File: src/rtl/risc_pkg.sv
// Shared types and constants for the RISC pipeline front end.
// Contents: XLEN, NOP_INSTR, fetch FSM state type and fetch-buffer entry type.
package risc_pkg;

  localparam int unsigned XLEN      = 32;
  localparam logic [31:0] NOP_INSTR = 32'h0000_0013;

  typedef enum logic [1:0] {
    S_BOOT,
    S_FETCH,
    S_DRAIN
  } if_state_e;

  // One buffered fetch: requested PC, returned word, and whether it has returned
  typedef struct packed {
    logic [XLEN-1:0] pc;
    logic [31:0]     instr;
    logic            filled;
  } if_entry_t;

endpackage

File: src/rtl/if_fetch_buffer.sv
// Circular buffer of in-flight fetches. Entries are allocated at grant time,
// filled in order as responses return, and popped from the head by IF/ID.
// Ports: clk, reset (async, active-low), flush, alloc/alloc_pc, fill/fill_instr,
//        pop, head (oldest entry), count (allocated), unfilled (awaiting data).
module if_fetch_buffer
  import risc_pkg::*;
#(
  parameter int unsigned DEPTH = 2
) (
  input  logic                         clk,
  input  logic                         reset,
  input  logic                         flush,
  input  logic                         alloc,
  input  logic [XLEN-1:0]              alloc_pc,
  input  logic                         fill,
  input  logic [31:0]                  fill_instr,
  input  logic                         pop,
  output if_entry_t                    head,
  output logic [$clog2(DEPTH+1)-1:0]   count,
  output logic [$clog2(DEPTH+1)-1:0]   unfilled
);

  localparam int unsigned PW = $clog2(DEPTH);
  localparam int unsigned CW = $clog2(DEPTH + 1);

  if_entry_t       entries [DEPTH];
  logic [PW-1:0]   head_ptr;
  logic [PW-1:0]   alloc_ptr;
  logic [PW-1:0]   fill_ptr;

  assign head = entries[head_ptr];

  // Pointer and entry update; a fill may target the entry being popped (bypass)
  always_ff @(posedge clk or negedge reset) begin
    if (!reset) begin
      for (int unsigned i = 0; i < DEPTH; i++) begin
        entries[i] <= '{pc: '0, instr: NOP_INSTR, filled: 1'b0};
      end
      head_ptr  <= '0;
      alloc_ptr <= '0;
      fill_ptr  <= '0;
      count     <= '0;
      unfilled  <= '0;
    end else if (flush) begin
      head_ptr  <= '0;
      alloc_ptr <= '0;
      fill_ptr  <= '0;
      count     <= '0;
      unfilled  <= '0;
    end else begin
      if (alloc) begin
        entries[alloc_ptr] <= '{pc: alloc_pc, instr: NOP_INSTR, filled: 1'b0};
        alloc_ptr          <= alloc_ptr + PW'(1);
      end
      if (fill) begin
        entries[fill_ptr].instr  <= fill_instr;
        entries[fill_ptr].filled <= 1'b1;
        fill_ptr                 <= fill_ptr + PW'(1);
      end
      if (pop) begin
        head_ptr <= head_ptr + PW'(1);
      end
      count    <= count + CW'(alloc) - CW'(pop);
      unfilled <= unfilled + CW'(alloc) - CW'(fill);
    end
  end

endmodule

File: src/rtl/if_fetch_stage.sv
// Instruction-fetch stage: owns the fetch PC, issues in-order imem requests,
// buffers up to FIFO_DEPTH fetches and drives the IF/ID register.
// Ports: clk, reset (async, active-low), stall, branch_taken, branch_target,
//        imem_req/imem_addr/imem_gnt, imem_rvalid/imem_rdata,
//        if_id_valid/if_id_pc/if_id_instr.
// Optional: IF_PERF_CNT_EN adds perf_fetched and perf_bubbles counters.
module if_fetch_stage
  import risc_pkg::*;
#(
  parameter logic [XLEN-1:0] RESET_PC   = 32'h0000_0000,
  parameter int unsigned     FIFO_DEPTH = 2
) (
  input  logic            clk,
  input  logic            reset,
  input  logic            stall,
  input  logic            branch_taken,
  input  logic [XLEN-1:0] branch_target,
  output logic            imem_req,
  output logic [XLEN-1:0] imem_addr,
  input  logic            imem_gnt,
  input  logic            imem_rvalid,
  input  logic [31:0]     imem_rdata,
  output logic            if_id_valid,
  output logic [XLEN-1:0] if_id_pc,
  output logic [31:0]     if_id_instr
`ifdef IF_PERF_CNT_EN
  ,
  output logic [31:0]     perf_fetched,
  output logic [31:0]     perf_bubbles
`endif
);

  localparam int unsigned CW = $clog2(FIFO_DEPTH + 1);

  if_state_e       state, state_n;
  logic [XLEN-1:0] pc_q, pc_n;
  logic [CW-1:0]   drop_q, drop_n;
  logic [CW-1:0]   count_n;
  logic            req_n;
  logic            granted, rsp_ok, head_ready;
  logic            alloc, fill, pop, flush;
  logic [31:0]     load_instr;
  if_entry_t       head;
  logic [CW-1:0]   buf_count, buf_unfilled;

  if_fetch_buffer #(.DEPTH(FIFO_DEPTH)) u_buf (
    .clk        (clk),
    .reset      (reset),
    .flush      (flush),
    .alloc      (alloc),
    .alloc_pc   (pc_q),
    .fill       (fill),
    .fill_instr (imem_rdata),
    .pop        (pop),
    .head       (head),
    .count      (buf_count),
    .unfilled   (buf_unfilled)
  );

  assign imem_addr  = pc_q;
  // Head word may arrive this very cycle; forward it straight into IF/ID
  assign load_instr = head.filled ? head.instr : imem_rdata;

  // State register
  always_ff @(posedge clk or negedge reset) begin
    if (!reset) state <= S_BOOT;
    else        state <= state_n;
  end

  // Next state, buffer control, and next request/PC
  always_comb begin
    state_n    = state;
    pc_n       = pc_q;
    drop_n     = drop_q;
    alloc      = 1'b0;
    fill       = 1'b0;
    pop        = 1'b0;
    flush      = 1'b0;
    granted    = imem_req & imem_gnt;
    rsp_ok     = imem_rvalid && (state == S_FETCH) && (buf_unfilled != '0);
    head_ready = (buf_count != '0) && (head.filled || rsp_ok);

    if (branch_taken) pc_n = branch_target & ~XLEN'(3);

    case (state)
      S_BOOT: state_n = S_FETCH;
      S_FETCH: begin
        if (branch_taken) begin
          // Everything in flight is discarded; a response landing now is already gone
          flush  = 1'b1;
          drop_n = buf_unfilled + CW'(granted) - CW'(rsp_ok);
          if (drop_n != '0) state_n = S_DRAIN;
        end else begin
          alloc = granted;
          fill  = rsp_ok;
          pop   = !stall && head_ready;
          if (granted) pc_n = pc_q + XLEN'(4);
        end
      end
      S_DRAIN: begin
        if (imem_rvalid && (drop_q != '0)) drop_n = drop_q - CW'(1);
        if (drop_n == '0) state_n = S_FETCH;
      end
      default: state_n = S_BOOT;
    endcase

    count_n = flush ? '0 : (buf_count + CW'(alloc) - CW'(pop));
    req_n   = (state_n == S_FETCH) && (count_n < CW'(FIFO_DEPTH));
  end

  // PC, drop counter, request and IF/ID register
  always_ff @(posedge clk or negedge reset) begin
    if (!reset) begin
      pc_q        <= RESET_PC;
      drop_q      <= '0;
      imem_req    <= 1'b0;
      if_id_valid <= 1'b0;
      if_id_pc    <= '0;
      if_id_instr <= NOP_INSTR;
    end else begin
      pc_q     <= pc_n;
      drop_q   <= drop_n;
      imem_req <= req_n;
      if (branch_taken) begin
        if_id_valid <= 1'b0;
      end else if (!stall) begin
        if_id_valid <= pop;
        if (pop) begin
          if_id_pc    <= head.pc;
          if_id_instr <= load_instr;
        end
      end
    end
  end

`ifdef IF_PERF_CNT_EN
  // Loads and non-stalled empty cycles, free-running with wrap
  always_ff @(posedge clk or negedge reset) begin
    if (!reset) begin
      perf_fetched <= '0;
      perf_bubbles <= '0;
    end else begin
      if (pop)            perf_fetched <= perf_fetched + 32'(1);
      if (!stall && !pop) perf_bubbles <= perf_bubbles + 32'(1);
    end
  end
`endif

  // Every response must belong to a request still being filled or drained
  assert property (@(posedge clk) disable iff (!reset)
    imem_rvalid |-> (((state == S_FETCH) && (buf_unfilled != '0)) || (state == S_DRAIN)))
  else $error("if_fetch_stage: imem_rvalid with nothing outstanding");

endmodule

File: config.mk
export PLATFORM = ihp-sg13g2
export DESIGN_NAME = if_fetch_stage
export DESIGN_NICKNAME = d
export VERILOG_FILES = /design/src/rtl/risc_pkg.sv /design/src/rtl/if_fetch_buffer.sv /design/src/rtl/if_fetch_stage.sv
export SDC_FILE = /design/constraint.sdc
export NUM_CORES = 1
export LEC_CHECK = 0
export BUFFER_PORTS_ARGS = -buffer_cell sg13g2_buf_2
export CAP_MARGIN = 15
export CORE_ASPECT_RATIO = 0.6
export CORE_MARGIN = 35
export CORE_UTILIZATION = 56
export CTS_CLUSTER_DIAMETER = 50
export CTS_CLUSTER_SIZE = 7
export DETAILED_ROUTE_END_ITERATION = 7
export GPL_TIMING_DRIVEN = 0
export PLACE_DENSITY = 0.92
export SLEW_MARGIN = 0
export SYNTH_ARGS = -nofsm -noshare
export SYNTH_HDL_FRONTEND = slang
export SYNTH_SLANG_ARGS = --single-unit
File: constraint.sdc
create_clock -name clk -period 3.63 [get_ports clk]
set_clock_uncertainty 0.1 [all_clocks]
set_input_delay 0.1815 -clock clk [delete_from_list [all_inputs] [get_ports clk]]
set_output_delay 0.1815 -clock clk [all_outputs]
set_load 0.005 [all_outputs]
==> results.json, run 1 <==
{
  "initialDrtViolationCount": 1013,
  "clock-root-buffer": "buf_8",
  "nWellTaps": 0,
  "syn_nets": 1135,
  "max_freq_mhz": 452,
  "hpwl_um": 39700,
  "grt_pass1_wl_um": 80300,
  "reg2reg_to": "if_id_instr[21]",
  "cts_tree": "built",
  "post-route-period-util_pct": 61.0,
  "power.total_mw": 10.0,
  "cts_buffers": 44,
  "synth_compound_area_share_pct": 10.4,
  "critPathKind": "flip-flop to flip-flop",
  "synth-simple-area-share_pct": 13.3,
  "cts_max_level": 3,
  "clockBufferDepth": 3,
  "critPathMaxStageDelay_ns": 0.26,
  "crit_arrival_ns": 2.29,
  "clock_sinks": 239,
  "relSlewSlack_pct": 78.0,
  "routed-wl-metal4_um": 3630,
  "required_ns": 3.71,
  "drv_fanout": 0,
  "syn_area_um2": 20300,
  "grt.overflow.total": 0,
  "cap_violations": 0,
  "yosysWarnings": 1,
  "clock_latency_ns": 0.31,
  "seq_area_frac_synth_pct": 57.7,
  "synth_top_cell_by_area": "dfrbpq_1",
  "crit_path_max_fanout": 8,
  "drcViolationCount": 0,
  "period_minus_slack_ns": 2.21,
  "wl_metal2_um": 26500,
  "setup_violations": 0,
  "ys_top_cells_by_area": "dfrbpq_1 (58%), mux2_1 (11%), o21ai_1 (6.6%)",
  "start_util_pct": 57.5,
  "endpoint_kind": "flip-flop",
  "hold_violations": 0,
  "synth_xor_area_share_pct": 2.36,
  "io_pins": 168,
  "synth_top_area_share_pct": 57.7,
  "drv_slew": 0,
  "core_area_um2": 35300,
  "r2r_cells": 10,
  "worstMarginPinSlew_ns": 0.551,
  "ir_drop_v": 0.00534,
  "grt_max_degree": 9,
  "holdPathEnd": "u_buf.entries[95]",
  "hold_path_class": "input pin to flip-flop",
  "holdPathStages": 3,
  "ant_nets": 0,
  "crit_path_frequent_cell": "buf_1",
  "grt_pass1_vias": 10030,
  "num_rows": 38,
  "min_from": "imem_rdata[29]",
  "synth_comb_area_leader": "simple AND/OR/NAND/NOR gates",
  "cts_resized": 0,
  "path_buf_inv": 6,
  "reg2reg_slack_ns": 1.42,
  "synth.most_common_cell": "dfrbpq_1",
  "dr.pass1.iters": 5,
  "antenna_found_initial": 0,
  "fin_setup_tns_ns": 0,
  "crit_chain": "buf_2 -> buf_1 -> o21ai_1 -> nor2b_1 -> nor3_2 -> buf_4 -> buf_1 -> buf_4 -> buf_1 -> mux2_1",
  "power_density_nw_per_um2": 392,
  "ys_types": 34,
  "metal3WireLength_um": 24800,
  "rsz0062_at_grt": "no",
  "synth_mux_area_share_pct": 10.8,
  "multi_input_area_um2": 7480,
  "total_leakage_power_nw": 848,
  "seq_area_um2": 11700,
  "cp_slowest_cell": "buf_1",
  "outcome": "complete, no violations",
  "die_y_um": 217,
  "wl_per_cell_um": 38.0,
  "n_antenna_cell": 0,
  "path_clk_slew_ns": 0.03,
  "port_buffers": 164,
  "routed_via_density": 6.93,
  "path_delay_family": "buffers and inverters",
  "fill_cells": 1360,
  "track_usage_pct": 10.1,
  "syn_avg_cell_area_um2": 19.1,
  "ys_seq_elements": 239,
  "startpoint_type": "flip-flop",
  "nets": 1511,
  "num_vias": 10036,
  "drive_above_1_share_pct": 18.9,
  "syn2layout_area_growth_pct": 25.9,
  "r2r_start": "u_buf.unfilled[0]",
  "ys.flop_type": "dfrbpq_1",
  "place_congestion": 0.538,
  "die-area_um2": 68700,
  "syn_inst": 1065,
  "synth_common_cells": "dfrbpq_1 (239), o21ai_1 (147), mux2_1 (119)",
  "die_x_um": 316,
  "wirelength_um": 55000
}
per-layer routing:
| layer | GRT usage, % | part of all wire (%) | up-vias |
|---|---|---|---|
| Metal5 | 0 | 0.065 | - |
| Metal4 | 0.470 | 6.6 | 4 |
| Metal3 | 16.7 | 45 | 563 |
| Metal2 | 24.0 | 48 | 4850 |
| Metal1 | - | - | 4619 |
cells in the final DEF, fill, tap and decap left out, types with 3 or more instances in the layout:
| master | count |
|---|---|
| buf_16 | 40 |
| buf_2 | 201 |
| inv_1 | 45 |
| a22oi_1 | 5 |
| nand2_1 | 90 |
| nor4_1 | 11 |
| nor2b_1 | 42 |
| buf_8 | 13 |
| nor2_1 | 42 |
| xor2_1 | 17 |
| o21ai_1 | 147 |
| a21o_1 | 4 |
| nor3_1 | 6 |
| and2_1 | 6 |
| buf_4 | 11 |
| nand3_1 | 77 |
| nor3_2 | 3 |
| nand2b_1 | 9 |
| xnor2_1 | 16 |
| mux2_1 | 119 |
| nand4_1 | 12 |
| a21oi_1 | 69 |
| nand3b_1 | 4 |
| dlygate4sd3_1 | 57 |
| buf_1 | 148 |
| dfrbpq_1 | 239 |
| a221oi_1 | 3 |
registers in the layout, indices dropped and copies added (netlist names):
signal / flops
u_buf.entries: 130
if_id_instr: 32
if_id_pc: 32
imem_addr: 32
drop_q: 2
state: 2
u_buf.count: 2
u_buf.unfilled: 2
if_id_valid: 1
imem_req: 1
u_buf.alloc_ptr: 1
u_buf.fill_ptr: 1
u_buf.head_ptr: 1
worst max path at each step:
stage / cells after the start / to / start / slack (ns)
2_1_floorplan: 7 / imem_addr[31] / imem_addr[9] / 2.17
3_3_place_gp: 1 / u_buf.entries[117] / reset / 0.22
3_5_place_dp: 10 / if_id_instr[18] / u_buf.unfilled[0] / 1.51
4_1_cts: 10 / if_id_instr[18] / u_buf.unfilled[0] / 1.49
5_1_grt: 10 / if_id_instr[21] / u_buf.unfilled[0] / 1.31
6_report: 10 / if_id_instr[21] / u_buf.unfilled[0] / 1.42
what timing repair did:
| item | in CTS | in global routing |
|---|---|---|
| endpoints found under the hold margin | 79 | 0 |
| setup buffers | 0 | 0 |
| endpoints found under the setup margin | 0 | 0 |
| hold buffers | 57 | 0 |
power by group:
part	switching, mW	internal [mW]
Combinational	1.12	1.01
Clock	0.866	1.78
Sequential	0.361	4.88
Total	2.35	7.67
cells by family after synthesis:
family                    count (synthesis)
buffers and inverters                   133
muxes                                   121
xor gates and xnor gates                 33
and+or+nand+nor                         311
DFF                                     239
AOI/OAI and AO/OA                       228
stage by stage:
stage / cells / area [um2] / hold slack, ns / utilization (%) / setup slack (ns)
final: 1449 / 25600 / 0.0245 / 72.4 / 1.42
after global routing: 1449 / 25600 / 0.00742 / 72.4 / 1.31
after CTS: 1449 / 25600 / 0.00340 / 72.4 / 1.49
after detailed placement: 1338 / 22600 / 0.180 / 64.0 / 1.51
after global placement: 1229 / 21800 / 0.170 / 61.7 / 0.221
after floorplan: 1065 / 20300 / 0.160 / - / 2.17
worst register-to-register path: stages (launching register included):
cell and delay (ns):
dfrbpq_1 0.17, buf_2 0.08, buf_1 0.15, o21ai_1 0.17
nor2b_1 0.15, nor3_2 0.14, buf_4 0.15, buf_1 0.26
buf_4 0.20, buf_1 0.26, mux2_1 0.24
area by class of cell:
| type | instances | share of cell area (%) |
|---|---|---|
| Buffer | 92 | 3.47 |
| Clock buffer | 49 | 7.93 |
| Clock inverter | 5 | 0.114 |
| Inverter | 41 | 0.873 |
| Multi-Input combinational cell | 693 | 29.3 |
| Sequential cell | 239 | 45.8 |
| Timing Repair Buffer | 330 | 12.6 |
(Power assumes the default switching activity.)
==> inputs of run 2 (changes only) <==
--- a/config.mk
+++ b/config.mk
@@ -5,16 +5,17 @@
 export SDC_FILE = /design/constraint.sdc
 export NUM_CORES = 1
 export LEC_CHECK = 0
+export ABC_AREA = 1
 export BUFFER_PORTS_ARGS = -buffer_cell sg13g2_buf_2
 export CAP_MARGIN = 15
 export CORE_ASPECT_RATIO = 0.6
 export CORE_MARGIN = 35
-export CORE_UTILIZATION = 56
+export CORE_UTILIZATION = 52
 export CTS_CLUSTER_DIAMETER = 50
 export CTS_CLUSTER_SIZE = 7
 export DETAILED_ROUTE_END_ITERATION = 7
 export GPL_TIMING_DRIVEN = 0
-export PLACE_DENSITY = 0.92
+export PLACE_DENSITY = 0.9
 export SLEW_MARGIN = 0
 export SYNTH_ARGS = -nofsm -noshare
 export SYNTH_HDL_FRONTEND = slang
==> constraint.sdc (replaced) <==
create_clock -name clk -period 2 [get_ports clk]
set_clock_uncertainty 0.1 [all_clocks]
set_input_delay 0.1 -clock clk [delete_from_list [all_inputs] [get_ports clk]]
set_output_delay 0.1 -clock clk [all_outputs]
set_load 0.005 [all_outputs]
==> run 2 against run 1 <==
Effect of this change:
- utilization fell by 4.1 points
- clock power grew 82%
- via count grew 1.1%
- count of clock-buffer cells in the layout increased by 1
- final cell count increased by 10%
- maximum frequency rose by 18%
- critical path type unchanged
- critical endpoint is now if_id_pc[29]
- largest cell class unchanged
==> results.json, run 2 <==
{
  "seq_area_frac_synth_pct": 57.7,
  "synth_top_cell_by_area": "dfrbpq_1",
  "ys_seq_elements": 239,
  "rsz0062_at_grt": "no",
  "holdPathStages": 5,
  "min_from": "branch_target[26]",
  "r2r_cells": 9,
  "cap_violations": 0,
  "path_clk_slew_ns": 0.02,
  "routed_via_density": 6.35,
  "post-route-period-util_pct": 94.0,
  "track_usage_pct": 9.32,
  "dp.cells": 1481,
  "synth_common_cells": "dfrbpq_1 (239), nand2_1 (218), o21ai_1 (199)",
  "layout_commonest_cell": "dfrbpq_1",
  "drv_fanout": 0,
  "synth.most_common_cell": "dfrbpq_1",
  "endpoint_kind": "flip-flop",
  "grtUsagemetal2_pct": 20.4,
  "yosysWarnings": 1,
  "use_metal4_pct": 0.498,
  "largest_reg_flops": 130,
  "crit_chain": "buf_1 -> buf_1 -> buf_1 -> buf_1 -> buf_1 -> buf_1 -> buf_2 -> o21ai_1 -> mux2_1",
  "core_area_um2": 37600,
  "n_antenna_cell": 0,
  "relSlewSlack_pct": 87.1,
  "crit_start": "u_buf.head_ptr",
  "num_vias": 10146,
  "critPathMaxStageDelay_ns": 0.24,
  "wl_per_cell_um": 33.6,
  "start_util_pct": 54.0,
  "reg2reg_slack_ns": 0.12,
  "syn_inst": 1210,
  "port_buffers": 164,
  "cts_max_level": 3,
  "grt_pass1_vias": 10374,
  "drive_above_1_share_pct": 18.8,
  "crit_arrival_ns": 1.95,
  "stdcell_count": 1597,
  "antenna_found_initial": 0,
  "dr.pass1.iters": 4,
  "clockBufferDepth": 3,
  "setup_violations": 0,
  "syn2layout_area_growth_pct": 26.6,
  "clock_sinks": 239,
  "ys_top_cells_by_area": "dfrbpq_1 (58%), o21ai_1 (8.9%), nand2_1 (7.8%)",
  "syn_avg_cell_area_um2": 16.8,
  "io_pins": 168,
  "die_y_um": 223,
  "max_freq_mhz": 532,
  "place_congestion": 0.552,
  "wirelength_um": 53700,
  "syn_area_um2": 20300,
  "drcViolationCount": 0,
  "synth_top_area_share_pct": 57.7,
  "die-area_um2": 72500,
  "total_leakage_power_nw": 952,
  "critPathKind": "flip-flop to flip-flop",
  "ys_types": 28,
  "reg2reg_to": "if_id_pc[29]",
  "drv_slew": 0,
  "holdPathEnd": "imem_addr[26]",
  "crit_path_frequent_cell": "buf_1",
  "startpoint_type": "flip-flop",
  "max_flop_register": "u_buf.entries",
  "power_density_nw_per_um2": 749,
  "hold_path_class": "input pin to flip-flop",
  "clock-root-buffer": "buf_8",
  "ir_drop_v": 0.0208,
  "cp_slowest_cell": "buf_1",
  "initialDrtViolationCount": 622,
  "period_minus_slack_ns": 1.88,
  "cts_buffers": 44,
  "holdWs_ns": 0.0428,
  "grt_pass1_wl_um": 78400,
  "nWellTaps": 0,
  "ys.flop_type": "dfrbpq_1",
  "required_ns": 2.07,
  "grt_max_degree": 9,
  "outcome": "complete, no violations",
  "die_x_um": 325,
  "grt_util_metal3_pct": 16.8,
  "hold_violations": 0,
  "syn_nets": 1280,
  "r2r_start": "u_buf.head_ptr",
  "nets": 1661,
  "grt.overflow.total": 0,
  "num_rows": 39,
  "ant_nets": 0,
  "worstMarginPinSlew_ns": 0.324,
  "cts_tree": "built",
  "final_cell_mix": "dfrbpq_1 (239), nand2_1 (218), buf_2 (207)",
  "hpwl_um": 40700,
  "clock_latency_ns": 0.31,
  "top_usage_layer": "Metal2",
  "crit_path_max_fanout": 8
}
## run 2: cell count changes in the layout (fill, tap and decap cells not counted), sizes merged, moves of 36 or more
cell / before / now
nand2: 91 / 223
inv: 46 / 132
nor2: 42 / 112
mux2: 121 / 63
o21ai: 147 / 199
nand3: 77 / 26
nor2b: 42 / 6
## run 2: worst max-delay path by stage
stage / end / slack, ns / cells past startpoint
after global routing: if_id_pc[29] / 0.01 / 9
after detailed placement: if_id_instr[29] / -0.21 / 14
after CTS: u_buf.entries[3] / 0.04 / 13
final: if_id_pc[29] / 0.12 / 9
after global placement: if_id_instr[23] / -1.38 / 1
after floorplan: imem_addr[28] / 0.65 / 11
## run 2: critical path: cells and delay by family, from the launching register on
kind            cells  cell delay [ns]
flops               1             0.17
mux                 1             0.17
compound gates      1             0.15
buf+inv             7             1.16
## run 2: report_power, final
| group | total, mW | switching [mW] | internal (mW) |
|---|---|---|---|
| clock network | 4.83 | 1.57 | 3.26 |
| registers | 9.69 | 0.671 | 9.02 |
| logic | 4.70 | 2.77 | 1.92 |
| total | 19.2 | 5.01 | 14.2 |
## run 2: timing repair
action | 4_1_cts | 5_1_grt
endpoints found under the hold margin | 112 | 0
setup buffers | 1 | 0
gates resized for setup | 6 | 8
gates cloned | 0 | 0
pin swaps | 1 | 0
endpoints found under the setup margin | 80 | 98
hold buffers | 63 | 0
## run 2: kinds of logic (layout without fill, tap and decap cells)
kind of cell              after synthesis  in the layout  share of synthesized area, %
and+or+nand+nor                       393            393                          15.1
DFF                                   239            239                          57.7
muxes                                  63             63                          5.64
buffers and inverters                 199            586                          6.61
xor gates and xnor gates               17             17                          1.22
AOI/OAI and AO/OA                     299            299                          13.7
## run 2: per-layer routing
layer,wire (um),up-vias,share of wire (%)
Metal1,-,4917,-
Metal2,24600,4788,46
Metal3,26400,435,49
Metal4,2670,6,5.0
Metal5,89,-,0.17
## run 2: cell type report
type,instances,area [um2]
Fill cell,1681,11900
Sequential cell,239,11700
Multi-Input combinational cell,772,7230
Timing Repair Buffer,335,3330
Clock buffer,50,2050
Inverter,130,733
Buffer,69,608
Clock inverter,2,12.7
## run 2: through the flow
stage	setup TNS [ns]	util [%]	power (mW)	cell area, um2	worst slack [ns]
6_report	0	68.3	19.2	25700	0.121
5_1_grt	0	68.3	19.9	25700	0.0136
4_1_cts	0	68.3	19.1	25700	0.0411
3_5_place_dp	-8.13	60.0	14.2	22500	-0.206
3_3_place_gp	-298.20	57.9	13.8	21800	-1.38
2_1_floorplan	0	-	12.1	20300	0.652
==> inputs of run 3 (changes only) <==
--- a/config.mk
+++ b/config.mk
@@ -10,12 +10,12 @@
 export CAP_MARGIN = 15
 export CORE_ASPECT_RATIO = 0.6
 export CORE_MARGIN = 35
-export CORE_UTILIZATION = 52
+export CORE_UTILIZATION = 56
 export CTS_CLUSTER_DIAMETER = 50
 export CTS_CLUSTER_SIZE = 7
 export DETAILED_ROUTE_END_ITERATION = 7
 export GPL_TIMING_DRIVEN = 0
-export PLACE_DENSITY = 0.9
+export PLACE_DENSITY = 0.92
 export SLEW_MARGIN = 0
 export SYNTH_ARGS = -nofsm -noshare
 export SYNTH_HDL_FRONTEND = slang
==> constraint.sdc (replaced) <==
create_clock -name clk -period 1.94 [get_ports clk]
set_clock_uncertainty 0.1 [all_clocks]
set_input_delay 0.097 -clock clk [delete_from_list [all_inputs] [get_ports clk]]
set_output_delay 0.097 -clock clk [all_outputs]
set_load 0.005 [all_outputs]
==> run 3 against run 2 <==
Effect of this change:
- via count is 1.0% higher
- critical endpoint is now if_id_pc[4]
- final cell count is 0.50% higher
- utilization is 4.8 points higher
- maximum frequency is 0.81% higher
- worst hold slack better by 0.013 ns
- register-to-register slack worse by 0.04 ns
- total power is 3.0% higher
- setup slack worse by 0.045 ns
- non-clock buffer count is 4 higher
- die area is 5.3% lower
- first-iteration DRC count is 14% higher
- sequential power is 3.0% higher
==> results.json, run 3 (synthesis results as in run 2) <==
{
  "fill_cells": 1452,
  "outcome": "complete, no violations",
  "highest_layer": "Metal5",
  "power.total_mw": 19.8,
  "grt_max_degree": 9,
  "multi_input_area_um2": 7230,
  "relSlewSlack_pct": 84.7,
  "cts_max_level": 3,
  "wl_metal2_um": 24900,
  "cap_violations": 0,
  "worstMarginPinSlew_ns": 0.383,
  "hpwl_um": 40600,
  "total_leakage_power_nw": 811,
  "critPathKind": "flip-flop to flip-flop",
  "nets": 1666,
  "dr.pass1.iters": 5,
  "place_congestion": 0.551,
  "setup_violations": 0,
  "layout_commonest_cell": "dfrbpq_1",
  "antenna_found_initial": 0,
  "start_util_pct": 57.6,
  "rsz0062_at_grt": "no",
  "hold_path_class": "input pin to flip-flop",
  "syn2layout_area_growth_pct": 27.0,
  "io_pins": 168,
  "metal3WireLength_um": 25700,
  "num_rows": 38,
  "seq_area_um2": 11700,
  "n_antenna_cell": 0,
  "fin_setup_tns_ns": 0,
  "nWellTaps": 0,
  "num_vias": 10251,
  "ant_nets": 0,
  "startpoint_type": "flip-flop",
  "routed_via_density": 6.39,
  "post-route-period-util_pct": 96.1,
  "max_flop_register": "u_buf.entries",
  "period_minus_slack_ns": 1.86,
  "wirelength_um": 53800,
  "drv_fanout": 0,
  "drv_slew": 0,
  "clock_latency_ns": 0.30,
  "core_area_um2": 35200,
  "path_clk_slew_ns": 0.03,
  "max_freq_mhz": 536,
  "routed-wl-metal4_um": 3140,
  "grt_pass1_wl_um": 78500,
  "required_ns": 2.02,
  "grt_pass1_vias": 10312,
  "final_cell_mix": "dfrbpq_1 (239), nand2_1 (218), buf_2 (214)",
  "die-area_um2": 68600,
  "die_y_um": 217,
  "die_x_um": 316,
  "clockBufferDepth": 3,
  "initialDrtViolationCount": 710,
  "drcViolationCount": 0,
  "track_usage_pct": 9.86,
  "wl_per_cell_um": 33.5,
  "clock_sinks": 239,
  "cts_tree": "built",
  "port_buffers": 164,
  "grt.overflow.total": 0,
  "power_density_nw_per_um2": 769,
  "crit_path_max_fanout": 8,
  "drive_above_1_share_pct": 19.5,
  "ir_drop_v": 0.0157,
  "largest_reg_flops": 130,
  "hold_violations": 0,
  "crit_arrival_ns": 1.95,
  "clock-root-buffer": "buf_8",
  "cts_buffers": 45,
  "endpoint_kind": "flip-flop"
}
==> run 3: timing repair <==
| action | CTS | global route |
|---|---|---|
| setup buffers | 2 | 4 |
| endpoints found under the setup margin | 111 | 119 |
| pin swaps | 1 | 1 |
| resized for setup | 16 | 12 |
| hold buffers | 62 | 0 |
| endpoints found under the hold margin | 116 | 0 |
==> run 3: path summary, 6_finish.rpt <==
check | start | end | slack, ns | cells after the start
worst max register to register | state[0] | if_id_pc[4] | 0.08 | 14
min in group asynchronous | reset | u_buf.entries[91] | 0.29 | 3
worst min-delay path | branch_target[18] | imem_addr[18] | 0.06 | 5
max in group asynchronous | reset | u_buf.entries[5] | 0.53 | 6
worst max-delay path | state[0] | if_id_pc[4] | 0.08 | 14
worst min register to register | if_id_pc[31] | if_id_pc[31] | 0.19 | 2
==> run 3: stage by stage <==
| stage | instances | cell area [um2] | hold slack [ns] | util (%) | setup slack, ns |
|---|---|---|---|---|---|
| 5_1_grt | 1605 | 25800 | 0.0156 | 73.1 | 0.0000706 |
| 2_1_floorplan | 1210 | 20300 | 0.0784 | - | 0.592 |
| 3_5_place_dp | 1481 | 22500 | 0.160 | 64.0 | -0.340 |
| 6_report | 1605 | 25800 | 0.0555 | 73.1 | 0.0757 |
| 4_1_cts | 1601 | 25700 | 0.000328 | 72.9 | 0.00850 |
| 3_3_place_gp | 1374 | 21800 | 0.155 | 61.8 | -1.42 |
==> run 3: area by class of cell <==
class | instances | share of cell area (%)
sequential | 239 | 45.5
timing repair buffer | 339 | 13.2
clock inverter | 7 | 0.190
clock buffer | 49 | 7.87
multi-input combinational | 772 | 28.1
buffer | 69 | 2.36
inverter | 130 | 2.85
==> run 3: layer usage <==
layer	vias to the layer above	global-route usage, %
Metal2	4819	22.3
Metal4	8	0.421
Metal5	-	0
Metal3	491	17.2
Metal1	4933	-
==> run 3: worst max-delay path, stage by stage, from the launching register on <==
cell      delay, ns
dfrbpq_1       0.22
inv_4          0.04
nor2_2         0.12
inv_2          0.08
buf_4          0.09
buf_2          0.13
nor3_2         0.11
inv_2          0.07
nand2_1        0.05
nand2_2        0.06
buf_2          0.14
buf_8          0.12
buf_2          0.11
buf_2          0.15
mux2_1         0.16
==> run 3: report_power, final <==
part | switching, mW | total [mW] | internal, mW
combinational | 2.87 | 4.88 | 2.01
sequential | 0.682 | 9.98 | 9.30
clock | 1.60 | 4.94 | 3.34
total | 5.16 | 19.8 | 14.6
